### config.mk
export PLATFORM = asap7
export DESIGN_NAME = fc_layer_sequencer_flat
export DESIGN_NICKNAME = d
export VERILOG_FILES = /design/src/rtl/fc_pkg.sv /design/src/rtl/fc_layer_sequencer_if.sv /design/src/rtl/fc_input_buffer.sv /design/src/rtl/fc_layer_sequencer.sv /design/src/flat_wrapper.sv
export SDC_FILE = /design/constraint.sdc
export NUM_CORES = 1
export LEC_CHECK = 0
export BUFFER_PORTS_ARGS = -buffer_cell BUFx2_ASAP7_75t_R
export CAP_MARGIN = 20
export CORE_MARGIN = 1
export CORE_UTILIZATION = 50
export CORNER = TC
export DETAILED_ROUTE_END_ITERATION = 8
export PLACE_DENSITY = 0.7
export SLEW_MARGIN = 20
export SYNTH_ARGS = -nofsm -noshare
export SYNTH_HDL_FRONTEND = slang
export SYNTH_SLANG_ARGS = --single-unit
export TNS_END_PERCENT = 20
### constraint.sdc
# times in ps, capacitances in fF
create_clock -name clk -period 384 [get_ports clk]
set_input_delay 76.8 -clock clk [delete_from_list [all_inputs] [get_ports clk]]
set_output_delay 76.8 -clock clk [all_outputs]
set_load 5 [all_outputs]
### src/rtl/fc_pkg.sv
// rtl/fc_pkg.sv - shared constants, state encoding and sizing helper for fc_layer_sequencer
package fc_pkg;

  localparam logic [31:0] FP_ZERO     = 32'h0000_0000;
  localparam int          FP_SIGN_BIT = 31;

  typedef enum logic [2:0] {
    IDLE,
    LOAD,
    CLEAR,
    MAC,
    DRAIN,
    EMIT
  } fc_state_t;

  // Counter/index width for a range of 'depth' values, never narrower than 1 bit.
  function automatic int addr_bits(input int depth);
    return (depth > 1) ? $clog2(depth) : 1;
  endfunction

endpackage

### src/rtl/fc_layer_sequencer_if.sv
// rtl/fc_layer_sequencer_if.sv - activation, weight ROM, PE and result signal bundle
interface fc_layer_sequencer_if #(
  parameter int DATA_WIDTH = 32,
  parameter int AW         = 8,
  parameter int N_OUT      = 10
);
  import fc_pkg::*;

  localparam int IDX_W = addr_bits(N_OUT);

  logic                  in_valid;
  logic                  in_ready;
  logic [DATA_WIDTH-1:0] in_data;

  logic                  w_rd;
  logic [AW-1:0]         w_addr;
  logic [DATA_WIDTH-1:0] w_data;

  logic                  pe_start;
  logic [DATA_WIDTH-1:0] pe_input;
  logic [DATA_WIDTH-1:0] pe_weight;
  logic [DATA_WIDTH-1:0] pe_result;

  logic                  out_valid;
  logic                  out_ready;
  logic [DATA_WIDTH-1:0] out_data;
  logic [IDX_W-1:0]      out_idx;
  logic                  out_last;

  logic                  busy;

  modport master (
    input  in_valid, in_data, w_data, pe_result, out_ready,
    output in_ready, w_rd, w_addr, pe_start, pe_input, pe_weight,
           out_valid, out_data, out_idx, out_last, busy
  );

  modport slave (
    output in_valid, in_data, w_data, pe_result, out_ready,
    input  in_ready, w_rd, w_addr, pe_start, pe_input, pe_weight,
           out_valid, out_data, out_idx, out_last, busy
  );

endinterface

### src/rtl/fc_input_buffer.sv
// rtl/fc_input_buffer.sv - activation vector store, one write port and one registered read port
module fc_input_buffer
  import fc_pkg::*;
#(
  parameter int DATA_WIDTH = 32,
  parameter int DEPTH      = 16
) (
  input  logic                       clk,
  input  logic                       wr_en,
  input  logic [addr_bits(DEPTH)-1:0] wr_addr,
  input  logic [DATA_WIDTH-1:0]      wr_data,
  input  logic                       rd_en,
  input  logic [addr_bits(DEPTH)-1:0] rd_addr,
  output logic [DATA_WIDTH-1:0]      rd_data
);

  // Contents survive reset; every vector overwrites all entries before use.
  logic [DATA_WIDTH-1:0] mem [DEPTH];

  always_ff @(posedge clk) begin
    if (wr_en) begin
      mem[wr_addr] <= wr_data;
    end
  end

  always_ff @(posedge clk) begin
    if (rd_en) begin
      rd_data <= mem[rd_addr];
    end
  end

endmodule

### src/rtl/fc_layer_sequencer.sv
// rtl/fc_layer_sequencer.sv - feeds activation/weight pairs to the FC PE per neuron; FC_RELU_EN clamps negative results
module fc_layer_sequencer
  import fc_pkg::*;
#(
  parameter int DATA_WIDTH = 32,
  parameter int N_IN       = 16,
  parameter int N_OUT      = 10,
  parameter int PE_LAT     = 1,
  parameter int AW         = 8
) (
  input logic                  clk,
  input logic                  reset,
  fc_layer_sequencer_if.master bus
);

  localparam int IW = addr_bits(N_IN);
  localparam int NW = addr_bits(N_OUT);
  localparam int DW = addr_bits(PE_LAT + 1);

  localparam logic [IW-1:0] I_LAST = IW'(N_IN - 1);
  localparam logic [NW-1:0] N_LAST = NW'(N_OUT - 1);
  localparam logic [DW-1:0] D_LAST = DW'(PE_LAT);

  fc_state_t state;
  fc_state_t state_next;

  logic [IW-1:0]         i_cnt;
  logic [NW-1:0]         n_cnt;
  logic [DW-1:0]         d_cnt;
  logic                  pair_valid;
  logic [DATA_WIDTH-1:0] buf_rd_data;
  logic [DATA_WIDTH-1:0] out_data_q;
  logic [DATA_WIDTH-1:0] result_c;

  logic i_last;
  logic n_last;
  logic d_last;
  logic load_fire;
  logic emit_fire;
  logic mac_active;

  logic in_ready_c;
  logic w_rd_c;
  logic pe_start_c;
  logic out_valid_c;
  logic busy_c;

  assign i_last     = (i_cnt == I_LAST);
  assign n_last     = (n_cnt == N_LAST);
  assign d_last     = (d_cnt == D_LAST);
  assign mac_active = (state == MAC);
  assign load_fire  = (state == LOAD) && bus.in_valid;
  assign emit_fire  = (state == EMIT) && bus.out_ready;

  fc_input_buffer #(
    .DATA_WIDTH (DATA_WIDTH),
    .DEPTH      (N_IN)
  ) u_input_buffer (
    .clk     (clk),
    .wr_en   (load_fire),
    .wr_addr (i_cnt),
    .wr_data (bus.in_data),
    .rd_en   (mac_active),
    .rd_addr (i_cnt),
    .rd_data (buf_rd_data)
  );

  always_ff @(posedge clk) begin
    if (reset) begin
      state <= IDLE;
    end else begin
      state <= state_next;
    end
  end

  always_comb begin
    state_next  = state;
    in_ready_c  = 1'b0;
    w_rd_c      = 1'b0;
    pe_start_c  = 1'b0;
    out_valid_c = 1'b0;
    busy_c      = 1'b1;
    unique case (state)
      IDLE: begin
        busy_c     = 1'b0;
        state_next = LOAD;
      end
      LOAD: begin
        busy_c     = 1'b0;
        in_ready_c = 1'b1;
        if (bus.in_valid && i_last) begin
          state_next = CLEAR;
        end
      end
      CLEAR: begin
        pe_start_c = 1'b1;
        state_next = MAC;
      end
      MAC: begin
        w_rd_c = 1'b1;
        if (i_last) begin
          state_next = DRAIN;
        end
      end
      DRAIN: begin
        if (d_last) begin
          state_next = EMIT;
        end
      end
      EMIT: begin
        out_valid_c = 1'b1;
        if (bus.out_ready) begin
          state_next = n_last ? LOAD : CLEAR;
        end
      end
      default: begin
        busy_c     = 1'b0;
        state_next = IDLE;
      end
    endcase
  end

`ifdef FC_RELU_EN
  // Any sign-set word (including -0.0 and negative NaN) clamps to +0.0.
  assign result_c = bus.pe_result[FP_SIGN_BIT] ? DATA_WIDTH'(FP_ZERO) : bus.pe_result;
`else
  assign result_c = bus.pe_result;
`endif

  always_ff @(posedge clk) begin
    if (reset) begin
      i_cnt      <= '0;
      n_cnt      <= '0;
      d_cnt      <= '0;
      pair_valid <= 1'b0;
      out_data_q <= '0;
    end else begin
      // ROM data and the buffer read both land one cycle after the MAC issue.
      pair_valid <= mac_active;
      if (load_fire || mac_active) begin
        i_cnt <= i_last ? '0 : i_cnt + IW'(1);
      end
      if (state == DRAIN) begin
        d_cnt <= d_last ? '0 : d_cnt + DW'(1);
        if (d_last) begin
          out_data_q <= result_c;
        end
      end
      if (emit_fire) begin
        n_cnt <= n_last ? '0 : n_cnt + NW'(1);
      end
    end
  end

  assign bus.in_ready  = in_ready_c;
  assign bus.w_rd      = w_rd_c;
  assign bus.w_addr    = AW'(int'(n_cnt) * N_IN + int'(i_cnt));
  assign bus.pe_start  = pe_start_c;
  assign bus.pe_input  = pair_valid ? buf_rd_data : DATA_WIDTH'(FP_ZERO);
  assign bus.pe_weight = pair_valid ? bus.w_data  : DATA_WIDTH'(FP_ZERO);
  assign bus.out_valid = out_valid_c;
  assign bus.out_data  = out_data_q;
  assign bus.out_idx   = n_cnt;
  assign bus.out_last  = out_valid_c && n_last;
  assign bus.busy      = busy_c;

endmodule

### src/flat_wrapper.sv
// flat-port wrapper written by rule: the top's interface ports become plain ports
module fc_layer_sequencer_flat import fc_pkg::*;
#(
  parameter int DATA_WIDTH = 32,
  parameter int N_IN       = 16,
  parameter int N_OUT      = 10,
  parameter int PE_LAT     = 1,
  parameter int AW         = 8
)
  (clk, reset, bus_in_valid, bus_in_data, bus_w_data, bus_pe_result, bus_out_ready, bus_in_ready, bus_w_rd, bus_w_addr, bus_pe_start, bus_pe_input, bus_pe_weight, bus_out_valid, bus_out_data, bus_out_idx, bus_out_last, bus_busy);
  fc_layer_sequencer_if #(.DATA_WIDTH(DATA_WIDTH), .AW(AW), .N_OUT(N_OUT)) bus_i ();
  input logic clk;
  input logic reset;
  input wire logic [$bits(bus_i.in_valid)-1:0] bus_in_valid;
  input wire logic [$bits(bus_i.in_data)-1:0] bus_in_data;
  input wire logic [$bits(bus_i.w_data)-1:0] bus_w_data;
  input wire logic [$bits(bus_i.pe_result)-1:0] bus_pe_result;
  input wire logic [$bits(bus_i.out_ready)-1:0] bus_out_ready;
  output wire logic [$bits(bus_i.in_ready)-1:0] bus_in_ready;
  output wire logic [$bits(bus_i.w_rd)-1:0] bus_w_rd;
  output wire logic [$bits(bus_i.w_addr)-1:0] bus_w_addr;
  output wire logic [$bits(bus_i.pe_start)-1:0] bus_pe_start;
  output wire logic [$bits(bus_i.pe_input)-1:0] bus_pe_input;
  output wire logic [$bits(bus_i.pe_weight)-1:0] bus_pe_weight;
  output wire logic [$bits(bus_i.out_valid)-1:0] bus_out_valid;
  output wire logic [$bits(bus_i.out_data)-1:0] bus_out_data;
  output wire logic [$bits(bus_i.out_idx)-1:0] bus_out_idx;
  output wire logic [$bits(bus_i.out_last)-1:0] bus_out_last;
  output wire logic [$bits(bus_i.busy)-1:0] bus_busy;
  assign bus_i.in_valid = bus_in_valid;
  assign bus_i.in_data = bus_in_data;
  assign bus_i.w_data = bus_w_data;
  assign bus_i.pe_result = bus_pe_result;
  assign bus_i.out_ready = bus_out_ready;
  assign bus_in_ready = bus_i.in_ready;
  assign bus_w_rd = bus_i.w_rd;
  assign bus_w_addr = bus_i.w_addr;
  assign bus_pe_start = bus_i.pe_start;
  assign bus_pe_input = bus_i.pe_input;
  assign bus_pe_weight = bus_i.pe_weight;
  assign bus_out_valid = bus_i.out_valid;
  assign bus_out_data = bus_i.out_data;
  assign bus_out_idx = bus_i.out_idx;
  assign bus_out_last = bus_i.out_last;
  assign bus_busy = bus_i.busy;
  fc_layer_sequencer #(.DATA_WIDTH(DATA_WIDTH), .N_IN(N_IN), .N_OUT(N_OUT), .PE_LAT(PE_LAT), .AW(AW)) u_core (.clk(clk), .reset(reset), .bus(bus_i));
endmodule
==> reports/results.ini, run 1 <==
[timing]
finalHoldViolCount = 0
fin_tns_setup_ps = -33.27
hold-worst-slack_ps = 7.824
drv_slew = 0
finalWorstSetupSlack_ps = -13.20
period_share_pct = 103.4
timing.final.crit_period_ps = 397.2
setup-violations-final = 6
fmax_ghz = 2.518
tightest_slew_ps = 210.9
relSlewSlack_pct = 34.10
skew_ps = 10.17

[place]
dpl_cell_area_sq_um = 398.2
dp_hpwl_mm = 5.228
port_buffers = 213
place.gp.congestion = 0.5780

[power_and_ir_drop]
p_leak_nw = 405.5
power_density_mw_per_mm2 = 11310
ir_drop_mv = 5.363
total_power_w = 0.004723

[floorplan]
chipHeight_um = 29.82
start_util_pct = 50.61
die_w_um = 29.82
std_cell_rows = 102
die-area_sq_um = 889.1
core_area_sq_um = 764.4
io_pins = 214

[hold_path]
min-delay-start = bus_pe_result[14]
hp-class = primary input to register
hold_depth = 2
min_to = u_core.bus.out_data[14]

[yosys]
synthCells = 3015
yosysMostFrequentCell = DFFHQNx1
synth-async-reset-ratio_pct = 0
synth_common_cells = 589 x DFFHQNx1, 522 x AO21x1, 488 x NOR2x1, 420 x NAND2x1, 198 x BUFx2
ys_ff_latch = 589
synthDistinctLibCells = 32
netlist_area_sq_um = 386.9
avgSynthCellArea_sq_um = 0.1283
syn-num-nets = 3115
synth_warnings = 1
ys_seq_area_share_pct = 44.39
synth_top_flop_cell = DFFHQNx1
synth_area_leaders = DFFHQNx1 44%, AO21x1 12%, NOR2x1 11%, NAND2x1 9.5%, OA211x2 3.9%
synth_top_area_share_pct = 44.39
synth_top_cell_by_area = DFFHQNx1

[run_status]
status = complete, but fails checks
violations = setup timing

[setup_path]
worstSetupEndpointType = register
cp_slowest_cell = DFFHQNx3
reg2reg_to = u_core.u_input_buffer.rd_data[3]
reg2reg_depth = 7
slowest_delay_ps = 87
worstPathArrival_ps = 484
cp_num_cells = 7
critical_path_required_ps = 471
worstSetupPathType = register to register
path_max_fanout = 89
worstSetupStartpointType = register
r2r-start = u_core.i_cnt[1]
crit_top_cell = AO21x1
r2r_slack_ps = -13
crit_buf_inv = 2
cp_top_family = flip-flops
crit_chain = BUFx3 -> BUFx10 -> AND2x2 -> AOI21x1 -> AO21x1 -> AO21x1 -> OA21x2

[grt]
grt_use_total_pct = 11.00
grt_pass1_wl_mm = 12.73
gr-total-overflow = 0
grt_start_max_net_pins = 90
first_global_vias = 23570

[finish]
utilization_pct = 54.61
syn_to_final_growth_pct = 7.899
multi_input_area_sq_um = 187.4
drive_above_1_share_pct = 26.29
final_nets = 3226
fill_cells = 3853
n_antenna_cell = 0
seq_area_sq_um = 171.8
fin_area_sq_um = 417.5

[detailed_routing]
wl_m4_um = 805
dr_wl_m3_mm = 4.127
highest_layer = M5
routedWlPerCell_um = 2.480
first_pass_iters = 4
routed_wl_mm = 8.448
drc = 0
drt_iter0_drc = 676
vias = 26160
postRouteAntennaNets = 0
routed_via_density = 7.682
wl_m2_mm = 3.254

[clocking]
htree_num_levels = 1
cts_tree = done
clk_pin_slew_ps = 18
cts_buffers = 31
cts_sinks = 589
clockRootBuffer = BUFx8
clockBufferDepth = 3
insertion_delay_ps = 103

[flow_run]
maxCapViolCount = 0

==> cell usage in the layout, fill, tap and decap left out, drive strengths merged, types with 3 or more instances in the layout <==
| cell type | n |
|---|---|
| OA21 | 131 |
| NOR2 | 490 |
| XNOR2 | 3 |
| AOI21 | 34 |
| OR2 | 31 |
| DFFHQN | 589 |
| AND3 | 15 |
| AO21 | 522 |
| AO32 | 33 |
| OA211 | 131 |
| BUF | 393 |
| AND2 | 80 |
| NAND2 | 420 |
| INV | 159 |
| OR3 | 38 |
| OAI21 | 33 |
| AO33 | 31 |
| OR4 | 4 |
==> power breakdown <==
group	leakage, nW	switching (W)	total [W]	internal (W)
clock	21.7	0.000641	0.00139	0.000746
combinational	255	0.000386	0.000903	0.000517
sequential	129	0.000214	0.00243	0.00222
==> how the worst max path moves through the flow <==
stage / end / start
6_report: u_core.u_input_buffer.rd_data[3] / u_core.i_cnt[1]
2_1_floorplan: bus_w_rd / u_core.state[1]
4_1_cts: bus_w_rd / u_core.state[2]
5_1_grt: bus_w_rd / u_core.state[2]
3_5_place_dp: u_core.u_input_buffer.mem[3][13] / u_core.i_cnt[1]
3_3_place_gp: u_core.u_input_buffer.mem[3][12] / u_core.i_cnt[1]
==> metrics by stage <==
stage                     cells  setup slack (ps)
after detailed placement   3294             47.60
after CTS                  3372            -17.13
after global routing       3406           -0.9649
after global placement     3294             50.88
final                      3406            -13.20
after floorplan            3015             69.87
==> state kept, by name, indices dropped and copies added (netlist names) <==
signal,cells
u_core.bus.out_data,32
u_core.bus.out_idx,4
u_core.d_cnt,1
u_core.i_cnt,4
u_core.pair_valid,1
u_core.state,3
u_core.u_input_buffer.mem,512
u_core.u_input_buffer.rd_data,32
==> worst reg2reg max path, delay by kind of cell, from the launching register on <==
| family | cells | stage delay [ps] |
|---|---|---|
| AO/OA/AOI/OAI | 4 | 86 |
| flip-flops | 1 | 87 |
| AND/OR/NAND/NOR | 1 | 120 |
| buffers and inverters | 2 | 88 |
==> routing by layer <==
layer  up-vias  GRT usage [%]
M4         269          2.425
M6           0              0
M1       10160              -
M2       14280          25.88
M7           -              0
M5           0          2.293
M3        1457          22.90
==> kinds of logic after synthesis <==
kind of cell,after synthesis,synth area share [%]
AO/OA/AOI/OAI,917,23.47
XOR/XNOR,5,0.2073
buffers and inverters,418,7.220
flip-flops,589,44.39
AND/OR/NAND/NOR,1086,24.71
==> cell type report <==
cell class | instances | area share [%]
tap | 256 | 1.788
inverter | 150 | 1.628
multi-input combinational | 2008 | 44.89
timing repair buffer | 346 | 7.097
clock buffer | 47 | 3.185
sequential | 589 | 41.16
clock inverter | 10 | 0.2550
==> repair_timing <==
action / CTS / global route
pin swaps: 1 / 2
gates resized for setup: 9 / 10
hold buffers: 15 / 17
setup endpoints to repair: 40 / 39
setup buffers: 6 / 16
hold endpoints to repair: 18 / 17
gates cloned: 0 / 1
Note: power is estimated with default switching activity, not from simulation.
==> run 2: changes to the inputs <==
--- a/config.mk
+++ b/config.mk
@@ -8,12 +8,14 @@
 export BUFFER_PORTS_ARGS = -buffer_cell BUFx2_ASAP7_75t_R
 export CAP_MARGIN = 20
 export CORE_MARGIN = 1
-export CORE_UTILIZATION = 50
+export CORE_UTILIZATION = 52
 export CORNER = TC
 export DETAILED_ROUTE_END_ITERATION = 8
-export PLACE_DENSITY = 0.7
+export PLACE_DENSITY = 0.72
 export SLEW_MARGIN = 20
 export SYNTH_ARGS = -nofsm -noshare
 export SYNTH_HDL_FRONTEND = slang
+export SYNTH_HIERARCHICAL = 1
+export SYNTH_MINIMUM_KEEP_SIZE = 0
 export SYNTH_SLANG_ARGS = --single-unit
 export TNS_END_PERCENT = 20
==> run 2 against run 1 <==
- the run still ends with setup timing unresolved
- routed wire length fell by 2.6%
- critical path depth did not move
- setup slack got worse by 3.6 ps
- final area fell by 1.1%
- worst hold slack improved by 5.6 ps
==> reports/results.ini, run 2 <==
[place]
place.gp.congestion = 0.5650  ; was 0.5780
place_inst = 3280  ; was 3294
port_buffers = 213  ; unchanged
dpl_cell_area_sq_um = 394.7  ; was 398.2 sq um
dp_hpwl_mm = 5.133  ; was 5.228 mm

[yosys]
synth_top_area_share_pct = 44.64  ; was 44.39%
yosysMostFrequentCell = DFFHQNx1  ; unchanged
netlist_area_sq_um = 384.8  ; was 386.9 sq um
synthDistinctLibCells = 38  ; was 32
ys_ff_latch = 589  ; unchanged
synth_top_cell_by_area = DFFHQNx1  ; unchanged
synth_warnings = 34  ; was 1
synth_area_leaders = DFFHQNx1 45%, AO21x1 13%, NOR2x1 12%, NAND2x1 8.1%, OA211x2 5.5%  ; was DFFHQNx1 44%, AO21x1 12%, NOR2x1 11%, NAND2x1 9.5%, OA211x2 3.9%
synthCells = 2995  ; was 3015
synth_common_cells = 589 x DFFHQNx1, 578 x AO21x1, 521 x NOR2x1, 357 x NAND2x1, 205 x INVx1  ; was 589 x DFFHQNx1, 522 x AO21x1, 488 x NOR2x1, 420 x NAND2x1, 198 x BUFx2
ys_seq_area_share_pct = 44.64  ; was 44.39%
syn-num-nets = 3095  ; was 3115
synth-async-reset-ratio_pct = 0  ; unchanged
synth_top_flop_cell = DFFHQNx1  ; unchanged
avgSynthCellArea_sq_um = 0.1285  ; was 0.1283 sq um

[floorplan]
die_w_um = 29.20  ; was 29.82 um
start_util_pct = 52.47  ; was 50.61%
core_area_sq_um = 733.4  ; was 764.4 sq um
chipHeight_um = 29.20  ; was 29.82 um
io_pins = 214  ; unchanged
die-area_sq_um = 852.7  ; was 889.1 sq um
std_cell_rows = 100  ; was 102

[hold_path]
hp-class = primary input to register  ; unchanged
min_to = u_core/u_input_buffer/mem[2][19]  ; was u_core.bus.out_data[14]
hold_depth = 2  ; unchanged
min-delay-start = bus_in_data[19]  ; was bus_pe_result[14]

[timing]
fmax_ghz = 2.495  ; was 2.518 GHz
period_share_pct = 104.4  ; was 103.4%
finalWorstSetupSlack_ps = -16.85  ; was -13.20 ps
finalHoldViolCount = 0  ; unchanged
drv_slew = 0  ; unchanged
setup-violations-final = 10  ; was 6
fin_tns_setup_ps = -100.6  ; was -33.27 ps
skew_ps = 13.95  ; was 10.17 ps
tightest_slew_ps = 156.2  ; was 210.9 ps
rsz0062_at_grt = true
relSlewSlack_pct = 51.20  ; was 34.10%
timing.final.crit_period_ps = 400.8  ; was 397.2 ps

[setup_path]
worstSetupPathType = register to register  ; unchanged
cp_slowest_cell = OA211x2  ; was DFFHQNx3
reg2reg_to = u_core/u_input_buffer/rd_data[2]  ; was u_core.u_input_buffer.rd_data[3]
worstPathArrival_ps = 492  ; was 484 ps
slowest_delay_ps = 75  ; was 87 ps
crit_top_cell = OA211x2  ; was AO21x1
r2r_slack_ps = -17  ; was -13 ps
crit_chain = INVx1 -> BUFx6f -> INVx4 -> AND2x6 -> OA211x2 -> OR4x1 -> OA211x2  ; was BUFx3 -> BUFx10 -> AND2x2 -> AOI21x1 -> AO21x1 -> AO21x1 -> OA21x2
r2r-start = u_core/i_cnt[2]  ; was u_core.i_cnt[1]
worstSetupStartpointType = register  ; unchanged
crit_buf_inv = 3  ; was 2
critical_path_required_ps = 476  ; was 471 ps
reg2reg_depth = 7  ; unchanged
cp_num_cells = 7  ; unchanged
path_max_fanout = 55  ; was 89
worstSetupEndpointType = register  ; unchanged
cp_top_family = compound AO/OA/AOI/OAI gates  ; was flip-flops

[finish]
seq_area_sq_um = 171.8  ; about the same
fin_area_sq_um = 412.7  ; was 417.5 sq um
multi_input_area_sq_um = 180.8  ; was 187.4 sq um
final_common_cell = DFFHQNx1  ; unchanged
fill_cells = 3626  ; was 3853
largest_reg_flops = 512  ; unchanged
final_nets = 3198  ; was 3226
drive_above_1_share_pct = 24.78  ; was 26.29%
syn_to_final_growth_pct = 7.272  ; was 7.899%
top_register = u_core/u_input_buffer/mem  ; was u_core.u_input_buffer.mem
final-instance-count-excl-fill = 3374  ; was 3406
final_cell_mix = 589 x DFFHQNx1, 578 x AO21x1, 521 x NOR2x1  ; was 586 x DFFHQNx1, 522 x AO21x1, 488 x NOR2x1
n_antenna_cell = 0  ; unchanged

[flow_run]
maxCapViolCount = 0  ; unchanged

[detailed_routing]
first_pass_iters = 6  ; was 4
postRouteAntennaNets = 0  ; unchanged
vias = 25700  ; was 26160
routed_wl_mm = 8.225  ; was 8.448 mm
drc = 0  ; unchanged
drt_iter0_drc = 679  ; was 676
routed_via_density = 7.617  ; was 7.682
routedWlPerCell_um = 2.438  ; was 2.480 um

[clocking]
insertion_delay_ps = 106  ; was 103 ps
cts_sinks = 589  ; unchanged
cts_buffers = 31  ; unchanged
clockBufferDepth = 3  ; unchanged
clockRootBuffer = BUFx8  ; unchanged
clk_pin_slew_ps = 19  ; was 18 ps
htree_num_levels = 1  ; unchanged
cts_tree = done  ; unchanged

[power_and_ir_drop]
p_leak_nw = 399.5  ; was 405.5 nW
power_density_mw_per_mm2 = 11370  ; was 11310 mW/mm^2
ir_drop_mv = 6.879  ; was 5.363 mV

[grt]
gr-total-overflow = 0  ; unchanged
first_global_vias = 23810  ; was 23570
grt_pass1_wl_mm = 12.68  ; was 12.73 mm
grt_start_max_net_pins = 93  ; was 90
grt_use_total_pct = 11.24  ; was 11.00%

[run_status]
status = complete, but fails checks  ; unchanged
violations = setup timing  ; unchanged

run 2: cell types whose count changed in the layout (fill, tap and decap cells not counted), sizes merged, moves of 33 or more:
cell and change:
OA211 +50, NAND2 -62, AO32 -33, AOI21 -33, OA21 -123, AO21 +56
INV +59, OR4 +46, AND2 +38
run 2: worst max-delay path by stage:
stage                          from                                end  slack, ps
floorplan           u_core/state[0]   u_core/u_input_buffer/mem[13][0]         17
global placement    u_core/i_cnt[2]   u_core/u_input_buffer/rd_data[9]         26
detailed placement  u_core/i_cnt[2]  u_core/u_input_buffer/rd_data[10]         22
CTS                 u_core/i_cnt[1]                      bus_w_addr[1]        0.1
global route        u_core/i_cnt[2]  u_core/u_input_buffer/rd_data[10]        -15
finish              u_core/i_cnt[2]   u_core/u_input_buffer/rd_data[2]        -17
run 2: repair_timing:
| action | 4_1_cts | 5_1_grt |
|---|---|---|
| setup buffers | 0 | 3 |
| setup endpoints to repair | 52 | 50 |
| hold endpoints to repair | 33 | 0 |
| resized for setup | 17 | 2 |
| hold buffers | 34 | 0 |
run 2: metal layers:
metal  vias to the layer above  GRT usage [%]  wire length, um
M7                           -              0                0
M6                           0              0                2
M5                           2          1.685              185
M4                         147          3.127              909
M3                        1541          22.26             3817
M2                       13910          27.80             3311
M1                       10100              -                -
run 2: logic make-up (layout without fill, tap and decap cells):
group,Yosys count,count (layout),synth area share [%]
XOR/XNOR,2,2,0.08336
AND/OR/NAND/NOR,1091,1091,25.15
buffers and inverters,470,598,8.420
AO/OA/AOI/OAI,843,843,21.71
flip-flops,589,589,44.64
run 2: area by class of cell:
cell class	count	area share, %
flip-flops and latches	589	41.61
repair buffers	331	6.959
clock buffers	44	2.953
well taps	251	1.773
multi-input cells	1936	43.80
clock inverters	14	0.6252
inverters	209	2.282
run 2: metrics by stage:
| stage | hold WS [ps] | utilization, % | setup slack, ps | power [W] |
|---|---|---|---|---|
| 3_3_place_gp | 69.51 | 53.82 | 26.38 | 0.003378 |
| 3_5_place_dp | 70.51 | 53.82 | 21.83 | 0.003384 |
| 5_1_grt | 8.250 | 56.28 | -15.42 | 0.004803 |
| 4_1_cts | 4.109 | 56.24 | 0.1083 | 0.004702 |
| 2_1_floorplan | 66.51 | - | 17.49 | 0.003263 |
| 6_report | 13.39 | 56.28 | -16.85 | 0.004693 |
run 2: power breakdown:
| part | switching (W) | internal, W | leakage (nW) |
|---|---|---|---|
| clock | 0.000663 | 0.000696 | 21.1 |
| combinational | 0.000431 | 0.000495 | 251 |
| sequential | 0.000163 | 0.00225 | 127 |
==> run 3: changes to the inputs <==
--- a/config.mk
+++ b/config.mk
@@ -12,6 +12,7 @@
 export CORNER = TC
 export DETAILED_ROUTE_END_ITERATION = 8
 export PLACE_DENSITY = 0.72
+export SKIP_CTS_REPAIR_TIMING = 1
 export SLEW_MARGIN = 20
 export SYNTH_ARGS = -nofsm -noshare
 export SYNTH_HDL_FRONTEND = slang
==> run 3 against run 2 <==
- largest power group unchanged
- largest cell class unchanged
- first-iteration DRC count fell by 6.2%
- the run now ends clean
- final area rose by 0.17%
- critical path depth rose by 1
- routed wire length barely moved
- power barely moved
==> reports/results.ini, run 3 (synthesis gave the netlist of run 2 again) <==
[floorplan]
start_util_pct = 52.47  ; unchanged
die-area_sq_um = 852.7  ; unchanged
std_cell_rows = 100  ; unchanged
io_pins = 214  ; unchanged
die_w_um = 29.20  ; unchanged
chipHeight_um = 29.20  ; unchanged
core_area_sq_um = 733.4  ; unchanged

[detailed_routing]
routed_wl_mm = 8.229  ; was 8.225 mm
drc = 0  ; unchanged
routed_via_density = 7.556  ; was 7.617
drt_iter0_drc = 637  ; was 679
routedWlPerCell_um = 2.435  ; was 2.438 um
first_pass_iters = 6  ; unchanged
vias = 25540  ; was 25700
postRouteAntennaNets = 0  ; unchanged

[finish]
final_common_cell = DFFHQNx1  ; unchanged
largest_reg_flops = 512  ; unchanged
seq_area_sq_um = 171.8  ; unchanged
utilization_pct = 56.38  ; was 56.28%
multi_input_area_sq_um = 180.8  ; unchanged
n_antenna_cell = 0  ; unchanged
final_cell_mix = 589 x DFFHQNx1, 578 x AO21x1, 521 x NOR2x1  ; unchanged
drive_above_1_share_pct = 24.93  ; was 24.78%
top_register = u_core/u_input_buffer/mem  ; unchanged
syn_to_final_growth_pct = 7.458  ; was 7.272%
final_nets = 3204  ; was 3198
fill_cells = 3621  ; was 3626

[place]
dp_hpwl_mm = 5.133  ; unchanged
place.gp.congestion = 0.5650  ; unchanged
port_buffers = 213  ; unchanged

[grt]
grt_use_total_pct = 11.17  ; was 11.24%
gr-total-overflow = 0  ; unchanged
first_global_vias = 23580  ; was 23810
grt_start_max_net_pins = 93  ; unchanged
grt_pass1_wl_mm = 12.59  ; was 12.68 mm

[timing]
hold-worst-slack_ps = 13.15  ; was 13.39 ps
skew_ps = 13.83  ; was 13.95 ps
period_share_pct = 99.76  ; was 104.4%
timing.final.crit_period_ps = 383.1  ; was 400.8 ps
fmax_ghz = 2.610  ; was 2.495 GHz
relSlewSlack_pct = 51.64  ; was 51.20%
finalHoldViolCount = 0  ; unchanged
rsz0062_at_grt = true  ; unchanged
drv_slew = 0  ; unchanged
tightest_slew_ps = 154.7  ; was 156.2 ps
setup-violations-final = 0  ; was 10

[setup_path]
worstPathArrival_ps = 477  ; was 492 ps
worstSetupStartpointType = register  ; unchanged
worstSetupPathType = register to register  ; unchanged
path_max_fanout = 32  ; was 55
worstSetupEndpointType = register  ; unchanged
reg2reg_depth = 8  ; was 7
r2r_slack_ps = 0.9  ; was -17 ps
critical_path_required_ps = 478  ; was 476 ps

[power_and_ir_drop]
p_leak_nw = 401.3  ; was 399.5 nW
total_power_w = 0.004695  ; was 0.004693 W
ir_drop_mv = 6.837  ; was 6.879 mV
power_density_mw_per_mm2 = 11360  ; was 11370 mW/mm^2

[run_status]
status = completed  ; was complete, but fails checks

[hold_path]
hp-class = primary input to register  ; unchanged
hold_depth = 2  ; unchanged

[clocking]
clockRootBuffer = BUFx8  ; unchanged
htree_num_levels = 1  ; unchanged
clockBufferDepth = 3  ; unchanged
clk_pin_slew_ps = 19  ; about the same
insertion_delay_ps = 106  ; about the same
cts_sinks = 589  ; unchanged
cts_buffers = 31  ; unchanged
cts_tree = done  ; unchanged

[flow_run]
maxCapViolCount = 0  ; unchanged

-- run 3: cell types whose count changed in the layout (fill, tap and decap cells not counted), sizes merged --
cell | previous run | this run
BUF | 375 | 381
-- run 3: area by class of cell --
cell class,count,area share [%]
tap,251,1.770
multi-input combinational,1936,43.72
clock inverter,14,0.6242
timing repair buffer,337,7.120
clock buffer,44,2.948
inverter,209,2.278
sequential,589,41.54
-- run 3: power by group --
group          internal [W]  switching, W
sequential          0.00225      0.000162
combinational      0.000497      0.000432
clock              0.000696      0.000661
total               0.00344       0.00126
-- run 3: final timing paths --
path | startpoint | endpoint
worst max-delay path | u_core/state[0] | u_core/u_input_buffer/mem[10][6]
worst max register to register | u_core/state[0] | u_core/u_input_buffer/mem[10][6]
worst min-delay path | bus_in_data[19] | u_core/u_input_buffer/mem[2][19]
worst min register to register | u_core/bus.out_idx[3] | u_core/bus.out_idx[3]
-- run 3: layer usage --
| layer | track usage (%) | vias up | routed length (um) |
|---|---|---|---|
| M7 | 0 | - | 0 |
| M6 | 0 | 0 | 2 |
| M5 | 1.620 | 2 | 186 |
| M4 | 3.190 | 149 | 909 |
| M3 | 22.09 | 1487 | 3816 |
| M2 | 27.63 | 13790 | 3315 |
| M1 | - | 10110 | - |
-- run 3: worst max-delay path, cell delays in order, from the launching register on --
cell and delay [ps]:
DFFHQNx1 59, INVx2 25, AND3x1 41, AND2x2 37, AND3x1 38, AND2x2 50, BUFx6f 43, NOR2x1 23
AO21x1 27
-- run 3: per-stage QoR --
stage          instances  setup TNS, ps  setup WS (ps)  cell area (sq um)
3_3_place_gp        3280              0          26.38              394.7
4_1_cts             3338         -481.2         -74.37              409.5
5_1_grt             3380         -30.55         -5.814              413.5
3_5_place_dp        3280              0          21.83              394.7
2_1_floorplan       2995              0          17.49              384.8
6_report            3380              0         0.9114              413.5
